**src/rtl/spatz_controller.sv**
```systemverilog
// Issue scheduler between the Spatz decoder and the VFU/VLSU/VSLDU: scoreboards
// pending vreg writes, holds one instruction per unit and tags each dispatch.
module spatz_controller #(
    parameter int unsigned NrVregs = 32,
    parameter int unsigned NrUnits = 3,
    parameter int unsigned IdWidth = 3
) (
    input  logic                         clk_i,
    input  logic                         rst_i,
    input  logic                         req_valid_i,
    output logic                         req_ready_o,
    input  logic [1:0]                   req_unit_i,
    input  logic [4:0]                   req_vd_i,
    input  logic [4:0]                   req_vs1_i,
    input  logic [4:0]                   req_vs2_i,
    input  logic                         req_use_vd_i,
    input  logic                         req_use_vs1_i,
    input  logic                         req_use_vs2_i,
    output logic [NrUnits-1:0]           issue_valid_o,
    input  logic [NrUnits-1:0]           issue_ready_i,
    output logic [NrUnits*IdWidth-1:0]   issue_id_o,
    input  logic [NrUnits-1:0]           done_i,
    output logic [NrVregs-1:0]           vreg_busy_o,
    output logic                         busy_o
);

    typedef enum logic [1:0] {IDLE = 2'd0, ISSUE = 2'd1, BUSY = 2'd2} state_e;

    state_e               state_q [NrUnits];
    state_e               state_d [NrUnits];
    logic [IdWidth-1:0]   tag_q   [NrUnits];
    logic [IdWidth-1:0]   tag_d   [NrUnits];
    logic [4:0]           vd_q    [NrUnits];
    logic [4:0]           vd_d    [NrUnits];
    logic [NrUnits-1:0]   wr_q, wr_d;
    logic [NrUnits-1:0]   issue_valid_q, issue_valid_d;
    logic [NrUnits-1:0]   sel;
    logic [NrVregs-1:0]   sb_q, sb_d;
    logic [IdWidth-1:0]   cnt_q, cnt_d;
    logic                 unit_idle, hazard, accept;

    // An out-of-range unit index selects nothing, so unit_idle stays 0.
    always_comb begin
        sel       = '0;
        unit_idle = 1'b0;
        for (int unsigned u = 0; u < NrUnits; u++) begin
            if (32'(req_unit_i) == u) begin
                sel[u]    = 1'b1;
                unit_idle = (state_q[u] == IDLE);
            end
        end
        hazard = (req_use_vs1_i && sb_q[req_vs1_i]) ||
                 (req_use_vs2_i && sb_q[req_vs2_i]) ||
                 (req_use_vd_i  && sb_q[req_vd_i]);
        req_ready_o = !rst_i && unit_idle && !hazard;
        accept      = req_valid_i && req_ready_o;
    end

    always_comb begin
        cnt_d = accept ? cnt_q + 1'b1 : cnt_q;
        sb_d  = sb_q;
        wr_d  = wr_q;
        for (int unsigned u = 0; u < NrUnits; u++) begin
            state_d[u] = state_q[u];
            tag_d[u]   = tag_q[u];
            vd_d[u]    = vd_q[u];
            case (state_q[u])
                IDLE: if (accept && sel[u]) begin
                    state_d[u] = ISSUE;
                    tag_d[u]   = cnt_q;
                    vd_d[u]    = req_vd_i;
                    wr_d[u]    = req_use_vd_i;
                end
                ISSUE: if (issue_ready_i[u]) state_d[u] = BUSY;
                BUSY: if (done_i[u]) begin
                    state_d[u] = IDLE;
                    if (wr_q[u]) sb_d[vd_q[u]] = 1'b0;
                end
                default: state_d[u] = IDLE;
            endcase
            issue_valid_d[u] = (state_d[u] == ISSUE);
        end
        // WAW stall guarantees this set never collides with a clear above.
        if (accept && req_use_vd_i) sb_d[req_vd_i] = 1'b1;
    end

    always_ff @(posedge clk_i or posedge rst_i) begin
        if (rst_i) begin
            cnt_q         <= '0;
            sb_q          <= '0;
            wr_q          <= '0;
            issue_valid_q <= '0;
            for (int unsigned u = 0; u < NrUnits; u++) begin
                state_q[u] <= IDLE;
                tag_q[u]   <= '0;
                vd_q[u]    <= '0;
            end
        end else begin
            cnt_q         <= cnt_d;
            sb_q          <= sb_d;
            wr_q          <= wr_d;
            issue_valid_q <= issue_valid_d;
            for (int unsigned u = 0; u < NrUnits; u++) begin
                state_q[u] <= state_d[u];
                tag_q[u]   <= tag_d[u];
                vd_q[u]    <= vd_d[u];
            end
        end
    end

    always_comb begin
        busy_o = 1'b0;
        for (int unsigned u = 0; u < NrUnits; u++) busy_o = busy_o | (state_q[u] != IDLE);
    end

    for (genvar g = 0; g < NrUnits; g++) begin : g_id
        assign issue_id_o[g*IdWidth +: IdWidth] = tag_q[g];
    end

    assign issue_valid_o = issue_valid_q;
    assign vreg_busy_o   = sb_q;

endmodule

```
**config.mk**
```make
export PLATFORM = ihp-sg13g2
export DESIGN_NAME = spatz_controller
export DESIGN_NICKNAME = d
export VERILOG_FILES = /design/src/rtl/spatz_controller.sv
export SDC_FILE = /design/constraint.sdc
export NUM_CORES = 1
export LEC_CHECK = 0
export BUFFER_PORTS_ARGS = -buffer_cell sg13g2_buf_2
export CAP_MARGIN = 20
export CORE_UTILIZATION = 55
export DETAILED_ROUTE_END_ITERATION = 6
export HOLD_SLACK_MARGIN = 0.03
export PLACE_DENSITY = 0.78
export SYNTH_ARGS = -nofsm -noshare
export SYNTH_HDL_FRONTEND = slang
export SYNTH_SLANG_ARGS = --single-unit
export TNS_END_PERCENT = 10
```
**constraint.sdc**
```tcl
create_clock -name clk_i -period 2.2 [get_ports clk_i]
set_clock_uncertainty 0.2 [all_clocks]
set_input_delay 0.11 -clock clk_i [delete_from_list [all_inputs] [get_ports clk_i]]
set_output_delay 0.11 -clock clk_i [all_outputs]
set_load 0.02 [all_outputs]
```
=== Yosys cells after proc, flatten, opt, wreduce, memory -nomap -nowiden ===
Index checks and enable logic that the tools add are counted.

* Register bits after elaboration: 71
* Word-level logic and storage cells: 116

* Multiplexer cells: 42
* Equal/unequal tests: 11
* Reduce and logical (&&, ||, !) cells: 28
* Order comparisons: 10
* Bitwise gates (word level): 9
* Add/sub/neg operators: 1

{| class="wikitable"
|+ Operators with widths
! kind !! count
|-
| 2-to-1 mux 32 bit || 10
|-
| bitwise AND 32 bit || 3
|-
| inverter 32 bit || 3
|-
| < comparator 5 x 6 -> 1 bit, second input constant || 6
|-
| OR 32 bit || 1
|-
| demux 1 bit (select 5 bit) || 4
|-
| greater-or-equal comparator 5 x 1 -> 1 bit, second input constant || 4
|-
| 2-to-1 mux 2 bit || 9
|-
| one-hot mux 2 bit (3 select lines) || 3
|-
| binary-select mux 1 bit (select 5 bit) || 3
|-
| equality test 2 x 1 -> 1 bit, second input constant || 7
|-
| logical AND 1 bit || 14
|-
| 2-to-1 mux 1 bit || 13
|-
| equality test 2 bit, second input constant || 4
|-
| zero test 2 bit || 4
|-
| AND reduction 2 bit || 3
|-
| nonzero test 2 bit || 3
|-
| adder 3 x 1 -> 3 bit, second input constant || 1
|-
| zero test 1 bit || 2
|-
| logical OR 1 bit || 2
|-
| OR 1 bit || 2
|}

=== Depth between registers and ports, before layout ===
Gate-level depths: netlist (run 1).

* Word-level depth: 19
* Depth in mapped cells: 11
* Gate-level depth less buffers: 7

=== Worst setup path before layout (run 1) ===
OpenSTA, ideal clock, no wires.

* Path type: reg2reg
* Start point: reg sb_q[15] (netlist: vreg_busy_o[15])
* End point: reg tag_q (netlist bit issue_id_o[6])
* Data required time: 1.878 ns
* Stages on the path, launching flop included: 10
* Library setup time: 0.122 ns
* Path buffers: 2
* Setup slack: 0.553 ns
* Arrival time: 1.324 ns
* Period minus slack after synthesis: 1.647 ns
* Cells stage by stage: dfrbpq_1 -> mux4_1 -> mux2_1 -> nor3_1 -> or4_2 -> nand4_1 -> buf_4 -> nor4_2 -> buf_8 -> mux2_1

* Longest elaborated chain between the ends: 10
* Elaborated cells between the ends (all ways): 16
* Classes of those cells: mux: 6; reduce/logical: 10

{| class="wikitable"
|+ Ends and longest elaborated chain
! element !! RTL line !! text
|-
| from (decl) || 38 || <nowiki>logic [NrVregs-1:0] sb_q, sb_d;</nowiki>
|-
| from (signal assigned) || 90 || <nowiki>sb_q <= '0;</nowiki>
|-
| from (signal assigned) || 100 || <nowiki>sb_q <= sb_d;</nowiki>
|-
| binary-select mux 1 bit (select 5 bit) (on tied branches) || 52, 53 ||
|-
| 2-to-1 mux 1 bit (on tied branches) || 52, 53 ||
|-
| logical AND 1 bit (on tied branches) || 52, 53 ||
|-
| logical OR 1 bit || 52 || <nowiki>hazard = (req_use_vs1_i && sb_q[req_vs1_i]) ||</nowiki>
|-
| logical OR 1 bit (*) || 53 || <nowiki>(req_use_vs2_i && sb_q[req_vs2_i]) ||</nowiki>
|-
| zero test 1 bit (*) || 55 || <nowiki>req_ready_o = !rst_i && unit_idle && !hazard;</nowiki>
|-
| logical AND 1 bit (*) || 55 ||
|-
| logical AND 1 bit (*) || 56 || <nowiki>accept = req_valid_i && req_ready_o;</nowiki>
|-
| logical AND 1 bit (*) || 68 || <nowiki>IDLE: if (accept && sel[u]) begin</nowiki>
|-
| AND reduction 2 bit (no source line) (*) || - ||
|-
| to (signal, indexed assignment) || 105 || <nowiki>tag_q[u] <= tag_d[u];</nowiki>
|-
| to (decl) || 31 || <nowiki>logic [IdWidth-1:0] tag_q [NrUnits];</nowiki>
|}

Every way passes the cells marked *; elsewhere a longest branch is shown, timed or not. The select of a mux whose other input is x is not followed.
A chain may end at the register's enable or synchronous reset.

=== Final worst setup path (run 1) ===
* Start point: in req_vd_i[4]
* End point: out req_ready_o

* Longest elaborated chain between the ends: 6

{| class="wikitable"
|+ Ends and longest elaborated chain
! element !! RTL line !! text
|-
| from (decl) || 13 || <nowiki>input logic [4:0] req_vd_i,</nowiki>
|-
| binary-select mux 1 bit (select 5 bit) || 54 || <nowiki>(req_use_vd_i && sb_q[req_vd_i]);</nowiki>
|-
| 2-to-1 mux 1 bit (not written as such) || 54 ||
|-
| logical AND 1 bit || 54 ||
|-
| logical OR 1 bit || 53 ||
|-
| zero test 1 bit || 55 ||
|-
| logical AND 1 bit || 55 ||
|-
| to (decl) || 11 || <nowiki>output logic req_ready_o,</nowiki>
|}

Every way passes these cells. The select of a mux whose other input is x is not followed.

==> impl_metrics.json, run 1 <==
{
  "path_delay_family": "buffers and inverters",
  "drt_iter0_markers": 639,
  "final_min_period_over_clock_period_pct": 95.4,
  "die_h_um": 158,
  "gr-usage-all-layers_pct": 11.0,
  "num_antenna_cells": 0,
  "grt_pass1_vias": 4390,
  "p_leak_uw": 0.382,
  "postPlaceCellArea_um2": 8720,
  "yosysWarnings": 1,
  "synth_area_um2": 8290,
  "yosysTopAreaCellShare_pct": 40.2,
  "ant_nets": 0,
  "clockPowerShare_pct": 24.1,
  "vdd_drop_max_mv": 9.63,
  "synthFlopType": "dfrbpq_1",
  "p_sw_uw": 894,
  "overflow": 0,
  "tap_cells": 0,
  "synth_compound_area_share_pct": 10.4,
  "clock_latency_ps": 330,
  "cp.arrival_ps": 1790,
  "cts_root_buf": "buf_4",
  "slowest_stage": "dlygate4sd3_1",
  "coreArea_um2": 14800,
  "tightest_slew_ps": 657,
  "hold_viol_final": 0,
  "cts_tree": "built",
  "slew_headroom_pct": 73.8,
  "synth_cells": 484,
  "cts_buffers": 17,
  "crit_path_end_kind": "output port",
  "fin_area_um2": 9590,
  "worstPathMaxFanout": 8,
  "cp_common_cell": "buf_2",
  "fillerInstances": 749,
  "drt_wl_total_um": 19800,
  "hpwl_um": 15200,
  "nets": 641,
  "synth_common_cells": "71 x nand2_1, 68 x dfrbpq_1, 44 x mux2_1, 43 x nand3_1, 41 x o21ai_1",
  "yosys.area_share.simple_pct": 22.7,
  "synthMuxAreaShare_pct": 17.9,
  "antenna_found_initial": 0,
  "dieArea_um2": 24900,
  "power.total_uw": 3800,
  "vias": 4475,
  "ctsHtreeMaxLevel": 4,
  "p_int_uw": 2900,
  "synth_top_area_cell": "dfrbpq_1",
  "postSynthAreaPerCell_um2": 17.1,
  "max-cap-violations": 0,
  "synthTopCellsByArea": "dfrbpq_1 40%, mux2_1 9.6%, mux4_1 8.3%",
  "status": "finished, violations left",
  "power_density_nw_per_um2": 396,
  "setup_violations": 0,
  "num_io_pins": 75,
  "grt_pass1_wl_um": 30500,
  "drv_fanout": 1,
  "cp_cell_sequence": "buf_2 > dlygate4sd3_1 > nor2b_1 > nand4_1 > nand4_1 > o21ai_1 > nand3_1 > or2_2 > buf_2 > inv_1 > buf_2",
  "wire_per_inst_um": 31.9,
  "violations": "max-fanout violations",
  "cp.required_ps": 1890,
  "syn2layout_area_growth_pct": 15.7,
  "hp-class": "primary input to flip-flop",
  "yosysMostFrequentCell": "nand2_1",
  "finish.utilization_pct": 64.8,
  "rows": 32,
  "cts_sinks": 68,
  "critPathKind": "primary input to output port",
  "switching_share_pct": 23.5,
  "synth_fp_nets": 513,
  "clkTransAtPathRegs_ps": 30,
  "drtPass1Iterations": 5,
  "start_util_pct": 56.0,
  "post_drt_via_cell_ratio": 7.19,
  "yosys.cell_types.count": 32,
  "io_buffers": 74,
  "p_seq_share_pct": 57.4,
  "final_max_slew_viol_count": 0,
  "synthXorXnorAreaFrac_pct": 0.525,
  "cts_buffer_depth": 2,
  "post-route-drc-count": 0,
  "gp_congestion": 0.534,
  "grt_start_max_net_pins": 17,
  "synth-seq-cells": 68,
  "synth_comb_area_leader": "simple AND/OR/NAND/NOR gates",
  "period_minus_slack_ps": 2100,
  "fmax_mhz": 477,
  "comb_power_share_pct": 18.5,
  "die_w_um": 158,
  "crit_buf_inv": 5,
  "ys_seq_area_share_pct": 40.2,
  "timing.hold.ws_ps": 56.2,
  "start_kind": "primary input",
  "drive_gt1_share_pct": 16.6,
  "cpPeakStageDelay_ps": 450
}
[layout make-up]
cell class | count | area (um2) | share of cell area [%]
sequential | 68 | 3330 | 34.7
multi-input combinational | 360 | 4280 | 44.6
inverter | 24 | 131 | 1.36
timing repair buffer | 141 | 1400 | 14.6
clock inverter | 12 | 65.3 | 0.681
clock buffer | 17 | 392 | 4.08
[state kept, by name, summed over array words and instances, names as in the netlist]
name	cells
vd_q	15
wr_q	3
issue_valid_o	3
issue_id_o	9
vreg_busy_o	32
cnt_q	3
state_q	3
[power by group through the flow]
stage | combinational, uW | clock [uW] | sequential, uW
floorplan | 436 | 0 | 2190
global placement | 651 | 0 | 2180
detailed placement | 666 | 0 | 2190
CTS | 696 | 931 | 2180
global route | 757 | 983 | 2210
finish | 702 | 915 | 2180
[final timing paths]
| check | end | slack (ps) | from | cells after the start |
|---|---|---|---|---|
| worst max-delay path | req_ready_o | 100 | req_vd_i[4] | 11 |
| worst min-delay path | vreg_busy_o[17] | 60 | req_vd_i[4] | 6 |
| worst max register to register | issue_id_o[6] | 210 | vreg_busy_o[22] | 9 |
| worst min register to register | issue_id_o[4] | 120 | issue_id_o[4] | 1 |
| max in group asynchronous | vd_q[0] | 940 | rst_i | 5 |
| min in group asynchronous | cnt_q[0] | 300 | rst_i | 3 |
[per-stage QoR]
step                      std cells  setup TNS, ps  setup slack [ps]
after floorplan                 484              0               494
after global placement          568              0               173
after detailed placement        568              0              87.8
after CTS                       621              0              33.6
after global routing            622          -2.86             -2.86
final                           622              0               102
[layer usage]
layer / vias up / global-route usage (%) / wire length (um)
Metal1: 2097 / - / -
Metal2: 2093 / 27.3 / 9340
Metal3: 279 / 16.7 / 8650
Metal4: 6 / 1.31 / 1830
Metal5: - / 0 / 31
[cells in the final DEF, fill, tap and decap left out, types with 10 or more instances in the layout]
cell           instances
nand3_1               43
mux2_1                44
and3_1                11
nor2b_1               10
mux4_1                18
nand2_1               71
a22oi_1               34
buf_2                 78
inv_1                 36
dlygate4sd3_1         24
o21ai_1               41
buf_1                 38
nor2_1                18
buf_8                 17
dfrbpq_1              68
nor3_1                26
[kinds of logic (layout without fill, tap and decap cells)]
group                  Yosys count  after routing
multiplexers                    62             62
XOR/XNOR                         3              3
flip-flops                      68             68
AND/OR/NAND/NOR                211            211
buffers and inverters           56            194
AO/OA/AOI/OAI                   84             84
[worst register-to-register path, stage delays in order, from the launching register on]
cell and delay (ps):
dfrbpq_1 230, mux2_1 140, nand3_1 50, nand4_1 180, o21ai_1 200, nand4_1 180, buf_1 170, nor4_2 140
buf_1 190, mux2_1 190
[timing repair]
action | 4_1_cts | 5_1_grt
hold endpoints to repair | 62 | 0
endpoints found under the setup margin | 1 | 19
pin swaps | 0 | 1
gates resized for setup | 2 | 5
cloned | 0 | 0
hold buffers | 24 | 0
setup buffers | 0 | 1
No activity file was read; power rests on OpenSTA's default activity.
==> inputs of run 2 (changes only) <==
CORE_MARGIN = 20   (was default)
==> run 2 against run 1 <==
Effect of this change:
- the flow still finishes with violations (max-fanout violations)
- worst setup slack worse by 16 ps
- clock power is 2% higher
- sequential share of layout area is 0.072 points higher
- first-iteration DRC count is 34% lower
- combinational power is 1% higher
- final area is 0.28% higher
- critical endpoint is now issue_valid_o[0]
- maximum frequency is 0.74% lower
- global-route usage is 0.53 points lower
- sequential cell count stayed put
- via count is 0.22% higher
- die area is 6.4% higher
==> impl_metrics.json, run 2 (same netlist as run 1, synthesis figures left out) <==
{
  "worstPathMaxFanout": 6,
  "post_drt_via_cell_ratio": 7.18,
  "slowest_stage": "dlygate4sd3_1",
  "cts_tree": "built",
  "cp.arrival_ps": 2130,
  "hpwl_um": 15700,
  "fin_setup_tns_ps": 0,
  "hp-class": "primary input to flip-flop",
  "dieArea_um2": 26500,
  "gr-usage-all-layers_pct": 10.5,
  "tightest_slew_ps": 673,
  "vdd_drop_max_mv": 5.54,
  "nets": 644,
  "fmax_mhz": 473,
  "wire_per_inst_um": 32.6,
  "whs_path_depth": 4,
  "clkTransAtPathRegs_ps": 30,
  "overflow": 0,
  "hold_viol_final": 0,
  "coreArea_um2": 14300,
  "drt_iter0_markers": 419,
  "status": "finished, violations left",
  "ctsHtreeMaxLevel": 4,
  "grt_pass1_wl_um": 30700,
  "die_h_um": 163,
  "die_w_um": 163,
  "ant_nets": 0,
  "violations": "max-fanout violations",
  "cts_root_buf": "buf_4",
  "p_leak_uw": 0.361,
  "cts_sinks": 68,
  "start_kind": "flip-flop",
  "crit_buf_inv": 2,
  "largest_reg_flops": 32,
  "io_buffers": 74,
  "rr_endpoint": "issue_valid_o[0]",
  "start_util_pct": 57.8,
  "grt_pass1_vias": 4348,
  "power_density_nw_per_um2": 398,
  "cpPeakStageDelay_ps": 360,
  "cp_cell_sequence": "mux4_1 > mux2_1 > nor3_1 > or4_2 > nand4_1 > buf_2 > nor4_2 > a21o_1 > dlygate4sd3_1",
  "syn2layout_area_growth_pct": 16.0,
  "gp_congestion": 0.501,
  "hold_path.startpoint": "req_vd_i[0]",
  "rows": 31,
  "holdPathEnd": "vd_q[10]",
  "reg2reg_from": "vreg_busy_o[7]",
  "drt_wl_total_um": 20400,
  "rsz0062_at_grt": "true",
  "clock_latency_ps": 340,
  "final_min_period_over_clock_period_pct": 96.1,
  "critPathKind": "flip-flop to flip-flop",
  "reg2reg_depth": 9,
  "path_delay_family": "simple AND/OR/NAND/NOR gates",
  "slew_headroom_pct": 73.2,
  "fillerInstances": 681,
  "drtPass1Iterations": 5,
  "antenna_found_initial": 0,
  "power.total_uw": 3830,
  "drive_gt1_share_pct": 18.2,
  "crit_path_end_kind": "flip-flop",
  "grt_start_max_net_pins": 17,
  "period_minus_slack_ps": 2110,
  "cts_buffer_depth": 2,
  "setup_violations": 0,
  "post-route-drc-count": 0,
  "final_max_slew_viol_count": 0,
  "cp.required_ps": 2220,
  "final_common_cell": "buf_2",
  "rrSetupSlack_ps": 90,
  "tap_cells": 0,
  "drv_fanout": 1,
  "num_io_pins": 75,
  "cts_buffers": 17,
  "vias": 4485,
  "max-cap-violations": 0,
  "mostFrequentLayoutCells": "78 x buf_2, 71 x nand2_1, 59 x dfrbpq_1, 44 x mux2_1",
  "num_antenna_cells": 0
}
-- run 2: cell types whose count changed in the layout (fill, tap and decap cells not counted), sizes merged --
| cell | before | now |
|---|---|---|
| buf | 134 | 140 |
| dlygate4sd2 | 0 | 1 |
| dlygate4sd3 | 24 | 20 |
-- run 2: worst max path at each step --
stage	slack (ps)	endpoint	cells after the start	start
2_1_floorplan	490	cnt_q[0]	1	rst_i
3_3_place_gp	130	vd_q[1]	12	req_vd_i[0]
3_5_place_dp	80	vd_q[12]	12	req_vd_i[0]
4_1_cts	10	req_ready_o	9	vreg_busy_o[31]
5_1_grt	-50	issue_valid_o[0]	9	vreg_busy_o[7]
6_report	90	issue_valid_o[0]	9	vreg_busy_o[7]
-- run 2: cell type report --
type	count	area (um2)	area share [%]
timing repair buffer	144	1410	14.6
clock inverter	12	65.3	0.679
multi-input combinational	360	4280	44.4
sequential	68	3350	34.8
inverter	24	132	1.38
clock buffer	17	392	4.07
-- run 2: what timing repair did --
action / in CTS / in global routing
setup buffers: 0 / 3
gates resized for setup: 2 / 14
setup endpoints to repair: 1 / 3
endpoints found under the hold margin: 60 / 0
hold buffers: 21 / 0
pin swaps: 0 / 3
-- run 2: stage by stage --
step                setup WS (ps)  area (um2)  hold WS, ps  utilization, %  instances
finish                       86.2        9620         72.9            67.1        625
global route                -48.0        9620         71.3            67.1        625
CTS                          11.6        9570         64.7            66.7        622
detailed placement           84.5        8770         74.9            61.1        572
global placement              125        8770         73.4            61.1        572
floorplan                     494        8290        -9.03               -        484
-- run 2: worst register-to-register path, stage delays in order, from the launching register on --
cell and delay (ps):
dfrbpq_1 240, mux4_1 210, mux2_1 140, nor3_1 90, or4_2 140, nand4_1 120
buf_2 150, nor4_2 210, a21o_1 120, dlygate4sd3_1 360
-- run 2: per-layer routing --
metal,share of wire [%],vias up,routed length (um),track usage (%)
Metal1,-,2103,-,-
Metal2,47,2062,9590,26.4
Metal3,43,305,8700,16.0
Metal5,0.36,-,73,0
Metal4,9.9,15,2010,0.815
-- run 2: report_power, final --
group	total [uW]	internal, uW	switching, uW
clock network	935	565	370
registers	2180	2010	168
logic	710	331	378
total	3830	2910	917
==> inputs of run 3 (changes only) <==
CORE_MARGIN = 25   (was 20)
==> run 3 against run 2 <==
Effect of this change:
- the flow still finishes with violations (max-fanout violations)
- sequential power hardly changed
- worst setup slack better by 15 ps
- maximum frequency is 0.69% higher
==> impl_metrics.json, run 3 (same netlist as run 1, synthesis figures left out) <==
{
  "clkTransAtPathRegs_ps": 30,
  "clock_latency_ps": 330,
  "antenna_found_initial": 0,
  "power_density_nw_per_um2": 399,
  "drt_wl_total_um": 20400,
  "p_leak_uw": 0.388,
  "rows": 32,
  "io_buffers": 74,
  "grt_start_max_net_pins": 17,
  "ant_nets": 0,
  "clockPowerShare_pct": 24.1,
  "drive_gt1_share_pct": 16.7,
  "drt_iter0_markers": 417,
  "crit_path_end_kind": "flip-flop",
  "gr-usage-all-layers_pct": 9.45,
  "post_drt_via_cell_ratio": 7.25,
  "setup_violations": 0,
  "final_max_slew_viol_count": 0,
  "setup_ws_ps": 101,
  "cp.arrival_ps": 2110,
  "critPathKind": "primary input to flip-flop",
  "cts_buffers": 17,
  "final_common_cell": "buf_2",
  "metal2Wirelength_um": 9790,
  "die_w_um": 173,
  "rsz0062_at_grt": "false",
  "mostFrequentLayoutCells": "77 x buf_2, 71 x nand2_1, 66 x dfrbpq_1, 44 x mux2_1, 43 x nand3_1",
  "p_int_uw": 2900,
  "cts_tree": "built",
  "cts_sinks": 68,
  "period_minus_slack_ps": 2100,
  "hpwl_um": 15800,
  "coreArea_um2": 14700,
  "hp-class": "flip-flop to flip-flop",
  "drtPass1Iterations": 5,
  "tap_cells": 0,
  "status": "finished, violations left",
  "syn2layout_area_growth_pct": 14.9,
  "cts_buffer_depth": 2,
  "comb_power_share_pct": 18.6,
  "rrSetupSlack_ps": 190,
  "grt_pass1_vias": 4371,
  "num_antenna_cells": 0,
  "power.total_uw": 3800,
  "ctsHtreeMaxLevel": 4,
  "p_sw_uw": 896,
  "post-route-drc-count": 0,
  "vdd_drop_max_mv": 5.55,
  "drv_fanout": 1,
  "dieArea_um2": 29900,
  "fmax_mhz": 476,
  "die_h_um": 173,
  "cts_root_buf": "buf_4",
  "hold_viol_final": 0,
  "largest_reg_flops": 32,
  "fillerInstances": 711,
  "switching_share_pct": 23.6,
  "p_seq_share_pct": 57.3,
  "slew_headroom_pct": 72.4,
  "cp.required_ps": 2210,
  "overflow": 0,
  "final_min_period_over_clock_period_pct": 95.4,
  "finish.utilization_pct": 64.6,
  "worstPathMaxFanout": 6,
  "fin_setup_tns_ps": 0,
  "max-cap-violations": 0,
  "route.metal4.wl_um": 1870,
  "num_io_pins": 75,
  "gp_congestion": 0.529,
  "tightest_slew_ps": 691,
  "start_kind": "primary input",
  "violations": "max-fanout violations",
  "wire_per_inst_um": 33.1,
  "start_util_pct": 56.2,
  "nets": 637,
  "vias": 4480,
  "grt_pass1_wl_um": 31200,
  "route.metal3.wl_um": 8700,
  "place_ws_ps": 109
}
## run 3: cell types whose count changed in the layout (fill, tap and decap cells not counted), sizes merged
cell         previous run  this run
buf                   140       134
dlygate4sd2             1         0
## run 3: timing repair
action | CTS | global route
hold endpoints to repair | 57 | 0
setup buffers | 1 | 1
setup endpoints to repair | 1 | 5
pin swaps | 1 | 2
hold buffers | 20 | 0
resized for setup | 1 | 3
## run 3: path summary, 6_finish.rpt
path | startpoint | to | depth (start not counted)
setup / recovery | req_vd_i[2] | vd_q[13] | 13
hold / removal | cnt_q[2] | cnt_q[2] | 1
setup reg to reg | vreg_busy_o[13] | vd_q[13] | 9
hold reg to reg | cnt_q[2] | cnt_q[2] | 1
max in group asynchronous | rst_i | vreg_busy_o[7] | 5
min in group asynchronous | rst_i | cnt_q[1] | 3
## run 3: cell type report
type	count	area (um2)	share of cell area, %
inverter	24	131	1.37
timing repair buffer	137	1340	14.1
sequential	68	3330	35.0
multi-input combinational	360	4270	44.8
clock buffer	17	392	4.11
clock inverter	12	65.3	0.685
## run 3: power groups by stage
| stage | combinational (uW) | sequential [uW] | clock, uW |
|---|---|---|---|
| finish | 706 | 2170 | 917 |
| global route | 769 | 2210 | 980 |
| CTS | 704 | 2180 | 926 |
| detailed placement | 679 | 2190 | 0 |
| global placement | 667 | 2180 | 0 |
| floorplan | 436 | 2190 | 0 |
## run 3: through the flow
stage	instances	instance area (um2)	hold WS [ps]
after floorplan	484	8290	-9.03
after global placement	567	8720	74.8
after detailed placement	567	8720	74.5
after CTS	617	9510	115
after global routing	618	9530	130
final	618	9530	109
## run 3: metal layers
layer	track usage, %	vias to the layer above	part of all wire [%]
Metal1	-	2088	-
Metal2	24.4	2078	48
Metal3	14.1	304	43
Metal4	0.599	10	9.2
Metal5	0	-	0.33
## run 3: worst max-delay path, stage by stage
cell	delay (ps)
dlygate4sd3_1	360
buf_2	110
buf_1	140
inv_1	90
nand3_1	50
o21ai_1	110
a221oi_1	180
buf_2	120
nand4_1	140
buf_1	160
nor4_2	130
buf_1	200
mux2_1	200
